==> src/rtl/onehot_ring_sequencer.sv <==
// One-hot ring sequencer: N states stepped forward/backward on x_in (level or edge),
// with synchronous load, wrap pulse and recovery from illegal encodings.
module onehot_ring_sequencer #(
    parameter int unsigned N_STATES  = 3,
    parameter bit          EDGE_MODE = 1'b0,
    parameter int unsigned RESET_IDX = 0,
    localparam int unsigned IDXW     = (N_STATES > 1) ? $clog2(N_STATES) : 1
) (
    input  logic                clk,
    input  logic                reset,
    input  logic                x_in,
    input  logic                dir,
    input  logic                load,
    input  logic [IDXW-1:0]     load_idx,
    output logic [N_STATES-1:0] state,
    output logic [IDXW-1:0]     state_idx,
    output logic                wrap,
    output logic                err
);

    localparam logic [IDXW-1:0]     LAST_IDX = IDXW'(N_STATES - 1);
    localparam logic [IDXW-1:0]     RST_IDX  = IDXW'(RESET_IDX);
    localparam logic [N_STATES-1:0] ONE      = N_STATES'(1);

    logic            x_prev;
    logic            step;
    logic            legal;
    logic [IDXW-1:0] next_idx;
    logic            next_wrap;
    logic            next_err;

    assign step  = EDGE_MODE ? (x_in & ~x_prev) : x_in;
    // Exactly one bit set: non-zero and clearing the lowest set bit leaves nothing.
    assign legal = (state != '0) && ((state & (state - ONE)) == '0);

    always_comb begin
        next_idx  = state_idx;
        next_wrap = 1'b0;
        next_err  = 1'b0;
        if (!legal) begin
            next_idx = RST_IDX;
            next_err = 1'b1;
        end else if (load) begin
            if (32'(load_idx) < N_STATES) begin
                next_idx = load_idx;
            end else begin
                next_idx = RST_IDX;
                next_err = 1'b1;
            end
        end else if (step) begin
            if (!dir) begin
                if (state_idx == LAST_IDX) begin
                    next_idx  = '0;
                    next_wrap = 1'b1;
                end else begin
                    next_idx = state_idx + 1'b1;
                end
            end else begin
                if (state_idx == '0) begin
                    next_idx  = LAST_IDX;
                    next_wrap = 1'b1;
                end else begin
                    next_idx = state_idx - 1'b1;
                end
            end
        end
    end

    always_ff @(posedge clk or negedge reset) begin
        if (!reset) begin
            state     <= ONE << RST_IDX;
            state_idx <= RST_IDX;
            wrap      <= 1'b0;
            err       <= 1'b0;
            x_prev    <= 1'b0;
        end else begin
            state     <= ONE << next_idx;
            state_idx <= next_idx;
            wrap      <= next_wrap;
            err       <= next_err;
            x_prev    <= x_in;
        end
    end

endmodule

==> config.mk <==
export PLATFORM = asap7
export DESIGN_NAME = onehot_ring_sequencer
export DESIGN_NICKNAME = d
export VERILOG_FILES = /design/src/rtl/onehot_ring_sequencer.sv
export SDC_FILE = /design/constraint.sdc
export NUM_CORES = 1
export LEC_CHECK = 0
export ABC_AREA = 1
export BUFFER_PORTS_ARGS = -buffer_cell BUFx4_ASAP7_75t_R
export CAP_MARGIN = 20
export CORE_AREA = 1 1 5.1 5.3
export CORNER = BC
export CTS_BUF_LIST = BUFx8_ASAP7_75t_R
export DETAILED_ROUTE_END_ITERATION = 16
export DIE_AREA = 0 0 6.1 6.3
export PLACE_DENSITY = 0.65
export SLEW_MARGIN = 20
export SYNTH_ARGS = -nofsm -noshare
export SYNTH_HDL_FRONTEND = slang
export SYNTH_SLANG_ARGS = --single-unit
==> constraint.sdc <==
# times in ps, capacitances in fF
create_clock -name clk -period 163 [get_ports clk]
set_input_delay 16.3 -clock clk [delete_from_list [all_inputs] [get_ports clk]]
set_output_delay 16.3 -clock clk [all_outputs]
set_load 2 [all_outputs]
==> impl_metrics.toml, run 1 <==
[detailed_routing]
firstDrtPassIters = 1
route.vias.total = 482
via_per_inst = 4.46
detail_route.wirelength.m2_um = 40
m3WireLength_um = 57
detailroute.wirelength.m4_um = 10
ant_nets = 0
route.detailed.drc = 0
wl_per_cell_um = 1.06
drt_iter0_markers = 0
postRouteWirelength_um = 115
top_signal_layer_used = "M5"

[pwr]
power_mw = 0.457
leak_nw = 5.03
powerDensity_mw_per_mm2 = 45700
ir_drop_mv = 10.7

[sta]
slew_violations = 0
timing.final.hold_violations = 0
max_freq_ghz = 6.41
clock_skew_ps = 0.504
rsz_0062_raised_after_global_routing = "false"
actual_slew_at_the_worst_max_slew_pin_ps = 50.2
timing.slew.headroom = 0.843
timing.setup.tns_ps = 0
final_period_minus_worst_setup_slack_ps = 156
setup_violations = 0
post-route-period-util = 0.957

[logic_synthesis]
synth_compound_gate_area_share = 0.182
synth_area_leaders = "DFFASRHQNx1_ASAP7_75t_R 39%, NAND2x1_ASAP7_75t_R 13%, NOR2x1_ASAP7_75t_R 6.4%"
syn_area_per_cell_um2 = 0.129
synth_fa_ha_area_frac = 0
post_synth_instance_area_um2 = 6.82
yosys.cell_types.count = 19
combinational_family_with_the_most_area_after_synthesis = "simple AND/OR/NAND/NOR gates"
synthDominantCellAreaShare = 0.389
synthCells = 53
yosysSeqAreaShare = 0.389
ys_ff_latch = 7
yosys_warnings = 1
synthSimpleGateAreaFrac = 0.312
synthXorXnorAreaFrac = 0
netlist.top_cell.by_area = "DFFASRHQNx1_ASAP7_75t_R"

[worst_setup_path]
worstPathArrival_ps = 174
critical_path.slowest_cell = "DFFASRHQNx1_ASAP7_75t_R"
required_ps = 181
timing.setup.critical_path_class = "reg2reg"
cp_common_cell = "NAND2x1_ASAP7_75t_R"
cells_on_worst_reg2reg_path = 6
crit_chain = "NAND2x1 > AND3x4 > NOR2x2 > INVx2 > NAND2x1 > INVx1"
cp-start-kind = "flip-flop"
path_max_fanout = 4
timing.critical_path.slowest_cell_delay_ps = 53
kind_of_end_point_of_the_critical_path = "flip-flop"

[worst_hold_path]
worst_hold_path_type = "in2reg"
whs_path_depth = 2

[clock_network]
ctsLongestPathBuffers = 2
clock_sink_count = 7
clk_latency_ps = 31
cts_tree = "built"
htree_levels = 1
clk_tree_root_cell = "BUFx8_ASAP7_75t_R"
cts_inserted_buffers = 3
post-cts-setup-buffer-count = 0
path_clk_slew_ps = 7

[die]
die_h_um = 6.30
dieWidth_um = 6.10
design.core.area_um2 = 16.4
start_util = 0.416
die_footprint_um2 = 38.4
boundaryPins = 14
std_cell_rows = 15

[run]
cap_viol_max_count = 0

[place]
port_buffers = 13
routability_congestion_estimate_from_global_placement = 0.489
dp_hpwl_um = 98.1

[finish]
nets = 86
diodes = 0
share_of_layout_cells_above_drive_strength_1 = 0.372
layout.filler_cells = 95
area_delta_synth_final_pct = 46.6

[grt]
grt_max_degree = 8
grt_pass1_wl_um = 200
globalRouteTotalUtil = 0.0422
grt-ovfl-total = 0
grt_pass1_vias = 501

[outcome]
status = "finished clean"
## placed cells by master, fill, tap and decap left out, drive strengths merged
master / Yosys / layout
NOR2: 7 / 7
NAND2: 11 / 11
AOI211: 1 / 1
OA21: 1 / 1
TIEHI: 1 / 7
BUF: 0 / 18
DFFASRHQN: 7 / 7
INV: 13 / 14
AOI21: 3 / 3
AO21: 3 / 3
OR3: 1 / 1
AND2: 1 / 1
AND3: 1 / 1
OAI21: 3 / 3
## power by group
| part | switching [mW] | total [mW] | internal [mW] | leakage (nW) |
|---|---|---|---|---|
| sequential | 0.0327 | 0.124 | 0.0910 | 0.771 |
| combinational | 0.120 | 0.222 | 0.102 | 3.79 |
| clock | 0.0264 | 0.111 | 0.0842 | 0.473 |
| total | 0.179 | 0.457 | 0.278 | 5.03 |
## critical path: cells and delay by family, from the launching register on
kind,cells,cell delay [ps]
buffers and inverters,2,21
flip-flops,1,53
AND/OR/NAND/NOR,4,67
## what timing repair did
item / in CTS / in global routing
hold buffers: 2 / 0
resized for setup: 0 / 0
hold endpoints to repair: 7 / 0
## layout make-up
type | count | area (um^2) | area share
Sequential cell | 7 | 2.65 | 0.265
Multi-Input combinational cell | 32 | 3.37 | 0.337
Tie cell | 7 | 0.306 | 0.0306
Timing Repair Buffer | 15 | 1.47 | 0.147
Inverter | 13 | 0.758 | 0.0758
Tap cell | 30 | 0.875 | 0.0875
Clock buffer | 3 | 0.525 | 0.0525
Clock inverter | 1 | 0.0437 | 0.00437
## logic make-up (layout without fill, tap and decap cells)
logic type / after synthesis / count (layout)
compound gates: 11 / 11
buf+inv: 13 / 32
flops: 7 / 7
other cells: 1 / 7
simple gates: 21 / 21
## Yosys cell counts
cell / number
NAND2x1_ASAP7_75t_R: 10
INVx1_ASAP7_75t_R: 8
DFFASRHQNx1_ASAP7_75t_R: 7
NOR2x1_ASAP7_75t_R: 5
AO21x1_ASAP7_75t_R: 3
AOI21x1_ASAP7_75t_R: 3
OAI21x1_ASAP7_75t_R: 3
INVx4_ASAP7_75t_R: 2
NOR2x2_ASAP7_75t_R: 2
AND2x2_ASAP7_75t_R: 1
AND3x4_ASAP7_75t_R: 1
AOI211x1_ASAP7_75t_R: 1
INVx2_ASAP7_75t_R: 1
INVx3_ASAP7_75t_R: 1
INVx5_ASAP7_75t_R: 1
NAND2x2_ASAP7_75t_R: 1
OA21x2_ASAP7_75t_R: 1
OR3x1_ASAP7_75t_R: 1
TIEHIx1_ASAP7_75t_R: 1
## metrics by stage
step	hold slack, ps	area, um^2	utilization	std cells	setup slack, ps
floorplan	-9.49	7.09	-	59	14.2
global placement	20.1	9.29	0.566	102	9.20
detailed placement	20.3	9.29	0.566	102	7.44
CTS	4.27	10.0	0.610	108	6.78
global route	4.85	10.0	0.610	108	2.27
finish	4.47	10.0	0.610	108	7.00
## final timing paths
| check | from | end | slack, ps |
|---|---|---|---|
| max | state[1] | state_idx[0] | 7 |
| min | dir | wrap | 4 |
| max reg2reg | state[1] | state_idx[0] | 7 |
| min reg2reg | state[2] | wrap | 69 |
| max in group asynchronous | reset | state[0] | 133 |
| min in group asynchronous | reset | err | 11 |
## layer usage
| layer | vias up | track usage |
|---|---|---|
| M7 | - | 0 |
| M6 | 0 | 0 |
| M5 | 0 | 0.0305 |
| M4 | 9 | 0.0206 |
| M3 | 22 | 0.0814 |
| M2 | 250 | 0.0758 |
| M1 | 201 | - |
## sequential cells by signal, summed over array words and instances, names as in the netlist
register / flops
wrap: 1
state_idx: 2
state: 3
err: 1
Power figures use the tool's default switching activity.
==> inputs of run 2 (changes only) <==
- BUFFER_PORTS_ARGS: -buffer_cell BUFx4_ASAP7_75t_R -> -buffer_cell BUFx3_ASAP7_75t_R
- CAP_MARGIN: 20 -> 40
- PLACE_DENSITY: 0.65 -> 0.66
==> impl_metrics.toml, run 2 (same netlist as run 1, synthesis figures left out) <==
[die]
design.core.area_um2 = 16.4
boundaryPins = 14
die_h_um = 6.30
die_footprint_um2 = 38.4
start_util = 0.416
dieWidth_um = 6.10
std_cell_rows = 15

[detailed_routing]
drt_iter0_markers = 12
detail_route.wirelength.m2_um = 36
wl_per_cell_um = 1.01
postRouteWirelength_um = 111
via_per_inst = 4.21
ant_nets = 0
route.vias.total = 463
m3WireLength_um = 56
firstDrtPassIters = 2
route.detailed.drc = 0
detailroute.wirelength.m4_um = 8

[clock_network]
cts_inserted_buffers = 3
path_clk_slew_ps = 8
cts_resized = 0
clk_latency_ps = 31
cts_tree = "built"
ctsLongestPathBuffers = 2
htree_levels = 1
clk_tree_root_cell = "BUFx8_ASAP7_75t_R"
clock_sink_count = 7

[finish]
top_register = "state"
area.sequential_um2 = 2.65
mostFrequentLayoutCells = "13 x BUFx3_ASAP7_75t_R, 10 x NAND2x1_ASAP7_75t_R, 9 x INVx1_ASAP7_75t_R"
largest_register_ffs = 3
nets = 88
share_of_layout_cells_above_drive_strength_1 = 0.388
largest_registers = "state x3, state_idx x2"
area_of_combinational_cells_with_multiple_inputs_um2 = 3.37
layout.filler_cells = 104
diodes = 0
layoutNonFillerInstCount = 110
final_common_cell = "BUFx3_ASAP7_75t_R"
area_delta_synth_final_pct = 45.9

[worst_setup_path]
path_max_fanout = 4
cells_on_worst_reg2reg_path = 6
worstPathArrival_ps = 173
timing.setup.critical_path_class = "reg2reg"
required_ps = 181
cp_common_cell = "NAND2x1_ASAP7_75t_R"
critical_path.slowest_cell = "DFFASRHQNx1_ASAP7_75t_R"
worst_path_buf_inv = 2
worst-r2r-setup-slack_ps = 8
timing.critical_path.slowest_cell_delay_ps = 52
reg2reg_to = "state_idx[0]"
crit_chain = "NAND2x1 > AND3x4 > NOR2x2 > INVx2 > NAND2x1 > INVx1"
worst-path-stages = 6
critical-path-top-delay-family = "simple AND/OR/NAND/NOR gates"
critical_path.reg2reg.startpoint = "state[1]"
cp-start-kind = "flip-flop"
kind_of_end_point_of_the_critical_path = "flip-flop"

[sta]
post-route-period-util = 0.950
timing.final.hold_violations = 0
max_freq_ghz = 6.46
timing.slew.headroom = 0.846
timing.setup.tns_ps = 0
final_period_minus_worst_setup_slack_ps = 155
clock_skew_ps = 0.650
actual_slew_at_the_worst_max_slew_pin_ps = 49.3
rsz_0062_raised_after_global_routing = "false"
slew_violations = 0
setup_violations = 0

[pwr]
sw_frac_of_total = 0.397
p_int_mw = 0.271
powerDensity_mw_per_mm2 = 45200
netSwitchingPower_mw = 0.179
ir_drop_mv = 10.7
p_comb_frac = 0.479
seq_power_share = 0.275
leak_nw = 5.01
clock_power_share = 0.247

[grt]
global_route.usage.m4 = 0.0149
grt-ovfl-total = 0
grt_pass1_vias = 518
grt.m2_usage = 0.0642
grt_max_degree = 8
use_m3 = 0.0846
gr-max-usage-layer = "M3"
grt_pass1_wl_um = 192
globalRouteTotalUtil = 0.0420

[place]
place.detailed.instances = 102
dp_hpwl_um = 88.6
port_buffers = 13
routability_congestion_estimate_from_global_placement = 0.489

[outcome]
status = "finished clean"

[run]
cap_viol_max_count = 0

[worst_hold_path]
worst_hold_path_type = "in2async"
[run 2: final cells by class]
type                       instances  share of cell area
tap                               30              0.0878
multi-input combinational         32               0.338
inverter                          13              0.0761
clock inverter                     1             0.00439
clock buffer                       3              0.0527
sequential                         7               0.266
tie                                7              0.0307
timing repair buffer              17               0.143
[run 2: worst max-delay path by stage]
| stage | startpoint | to |
|---|---|---|
| 6_report | state[1] | state_idx[0] |
| 5_1_grt | state[1] | state_idx[0] |
| 4_1_cts | state[1] | state_idx[0] |
| 3_5_place_dp | state[1] | state_idx[0] |
| 3_3_place_gp | state[1] | state_idx[0] |
| 2_1_floorplan | state_idx[0] | state[2] |
[run 2: per-stage QoR]
| stage | power [mW] | utilization | worst slack, ps | hold WS [ps] | cell area [um^2] |
|---|---|---|---|---|---|
| 2_1_floorplan | 0.283 | - | 14.2 | -9.49 | 7.09 |
| 3_3_place_gp | 0.338 | 0.555 | 9.26 | 15.9 | 9.10 |
| 3_5_place_dp | 0.339 | 0.555 | 8.49 | 16.0 | 9.10 |
| 4_1_cts | 0.452 | 0.607 | 7.96 | 4.87 | 9.96 |
| 5_1_grt | 0.465 | 0.607 | 2.36 | 5.35 | 9.96 |
| 6_report | 0.450 | 0.607 | 8.11 | 4.86 | 9.96 |
[run 2: per-layer routing]
metal	vias up	share of wire
M5	0	0.081
M4	9	0.072
M6	0	0
M3	16	0.50
M1	205	-
M2	233	0.32
M7	-	0
[run 2: worst register-to-register path, stage delays in order (launching register included)]
cell                     delay (ps)
DFFASRHQNx1_ASAP7_75t_R          52
NAND2x1_ASAP7_75t_R              20
AND3x4_ASAP7_75t_R               23
NOR2x2_ASAP7_75t_R               12
INVx2_ASAP7_75t_R                13
NAND2x1_ASAP7_75t_R              13
INVx1_ASAP7_75t_R                 9
[run 2: power by group through the flow]
stage	sequential, mW	clock (mW)	combinational [mW]
3_5_place_dp	0.125	0	0.215
2_1_floorplan	0.122	0	0.161
5_1_grt	0.125	0.114	0.226
3_3_place_gp	0.124	0	0.214
6_report	0.124	0.111	0.215
4_1_cts	0.124	0.112	0.217
[run 2: what timing repair did]
item                                    CTS  global route
endpoints found under the setup margin    0             0
endpoints found under the hold margin     9             0
setup buffers                             0             0
hold buffers                              4             0
==> inputs of run 3 (changes only) <==
- CELL_PAD_IN_SITES_DETAIL_PLACEMENT: not set -> 2
- CELL_PAD_IN_SITES_GLOBAL_PLACEMENT: not set -> 2
- CORE_AREA: 1 1 5.1 5.3 -> not set
- CORE_UTILIZATION: not set -> 33
- DIE_AREA: 0 0 6.1 6.3 -> not set
- PLACE_DENSITY: 0.66 -> not set
- PLACE_DENSITY_LB_ADDON: not set -> 0.1
- TNS_END_PERCENT: not set -> 5
==> impl_metrics.toml, run 3 (same netlist as run 1, synthesis figures left out) <==
[sta]
max_freq_ghz = 6.41
timing.slew.headroom = 0.847
setup_violations = 0
timing.setup.tns_ps = 0
timing.final.ws_setup_ps = 6.93
clock_skew_ps = 0.572
final_period_minus_worst_setup_slack_ps = 156
actual_slew_at_the_worst_max_slew_pin_ps = 49.1
post-route-period-util = 0.957
rsz_0062_raised_after_global_routing = "false"
slew_violations = 0
hold-worst-slack_ps = 5.89
timing.final.hold_violations = 0

[detailed_routing]
wl_per_cell_um = 1.17
via_per_inst = 4.29
firstDrtPassIters = 2
route.vias.total = 485
ant_nets = 0
route.detailed.drc = 0
drt_iter0_markers = 2
postRouteWirelength_um = 132

[worst_setup_path]
worst_path_buf_inv = 2
critical_path.slowest_cell = "DFFASRHQNx1_ASAP7_75t_R"
cp_common_cell = "NAND2x1_ASAP7_75t_R"
required_ps = 181
worstPathArrival_ps = 174
path_max_fanout = 4
crit_chain = "NAND2x1 > AND3x4 > NOR2x2 > INVx2 > NAND2x1 > INVx1"
cp-start-kind = "flip-flop"
setup.worst_path.end = "state_idx[0]"
reg2reg_to = "state_idx[0]"
worst-r2r-setup-slack_ps = 7
startpoint = "state[1]"
cells_on_worst_reg2reg_path = 6
timing.critical_path.slowest_cell_delay_ps = 53
critical-path-top-delay-family = "simple AND/OR/NAND/NOR gates"
worst-path-stages = 6
critical_path.reg2reg.startpoint = "state[1]"
timing.setup.critical_path_class = "reg2reg"
kind_of_end_point_of_the_critical_path = "flip-flop"

[die]
die_h_um = 6.55
std_cell_rows = 16
dieWidth_um = 6.55
boundaryPins = 14
start_util = 0.352
die_footprint_um2 = 42.9
design.core.area_um2 = 19.4

[run]
cap_viol_max_count = 0

[pwr]
powerDensity_mw_per_mm2 = 45000
leak_nw = 5.12
power_mw = 0.455
ir_drop_mv = 8.66

[place]
routability_congestion_estimate_from_global_placement = 0.481
post-place-ws_ps = 7.56
port_buffers = 13
dp_hpwl_um = 107
place.detailed.instances = 104

[finish]
share_of_layout_cells_above_drive_strength_1 = 0.395
largest_register_ffs = 3
diodes = 0
top_register = "state"
nets = 89
layoutNonFillerInstCount = 113
layout.filler_cells = 144
final_common_cell = "BUFx3_ASAP7_75t_R"
largest_registers = "state x3, state_idx x2"
mostFrequentLayoutCells = "14 x BUFx3_ASAP7_75t_R, 10 x NAND2x1_ASAP7_75t_R, 9 x INVx1_ASAP7_75t_R"
area_delta_synth_final_pct = 48.1

[worst_hold_path]
worst_hold_path_type = "in2async"

[clock_network]
path_clk_slew_ps = 7
clk_latency_ps = 31
ctsLongestPathBuffers = 2
htree_levels = 1
clk_tree_root_cell = "BUFx8_ASAP7_75t_R"
clock_sink_count = 7
cts_inserted_buffers = 3
cts_tree = "built"

[grt]
globalRouteTotalUtil = 0.0434
grt_pass1_vias = 536
grt-ovfl-total = 0
grt_pass1_wl_um = 217
grt_max_degree = 8

[outcome]
status = "finished clean"
-- run 3: cell count changes in the layout (fill, tap and decap cells not counted), sizes merged --
cell  change
BUF       +1
-- run 3: layer usage --
layer,up-vias,wire [um],track usage,share of wire
M1,207,-,-,-
M2,252,46,0.0784,0.35
M3,16,69,0.0845,0.52
M4,10,8,0.0160,0.061
M5,0,8,0.0348,0.061
M6,0,0,0,0
M7,-,0,0,0
-- run 3: worst reg2reg max path, delay by kind of cell, from the launching register on --
kind	cells	stage delay, ps
DFF	1	53
and+or+nand+nor	4	67
buffers and inverters	2	23
-- run 3: cell type report --
class	count	area, um^2	area share
multi-input combinational	32	3.37	0.333
sequential	7	2.65	0.263
timing repair buffer	18	1.52	0.150
tap	32	0.933	0.0924
inverter	13	0.758	0.0750
clock buffer	3	0.525	0.0519
tie	7	0.306	0.0303
clock inverter	1	0.0437	0.00433
-- run 3: worst min path at each step --
stage | start | endpoint | slack, ps | cells past startpoint
final | reset | state_idx[1] | 6 | 3
after global routing | reset | state_idx[1] | 6 | 3
after CTS | reset | state_idx[1] | 5 | 3
after detailed placement | reset | state[0] | 15 | 1
after global placement | reset | state[0] | 16 | 1
after floorplan | reset | state[0] | -9 | 0
-- run 3: stage by stage --
stage	cell area, um^2	util
finish	10.1	0.522
global route	10.1	0.522
CTS	10.0	0.517
detailed placement	9.16	0.473
global placement	9.16	0.473
floorplan	7.09	-
-- run 3: repair_timing --
action                     in CTS  in global routing
hold endpoints to repair        9                  0
gates resized for setup         0                  0
setup endpoints to repair       0                  1
hold buffers                    4                  0
setup buffers                   0                  1
-- run 3: power breakdown --
part           internal, mW  leakage, nW  switching [mW]
sequential           0.0910        0.771          0.0316
combinational        0.0995         3.88           0.122
clock                0.0842        0.473          0.0260
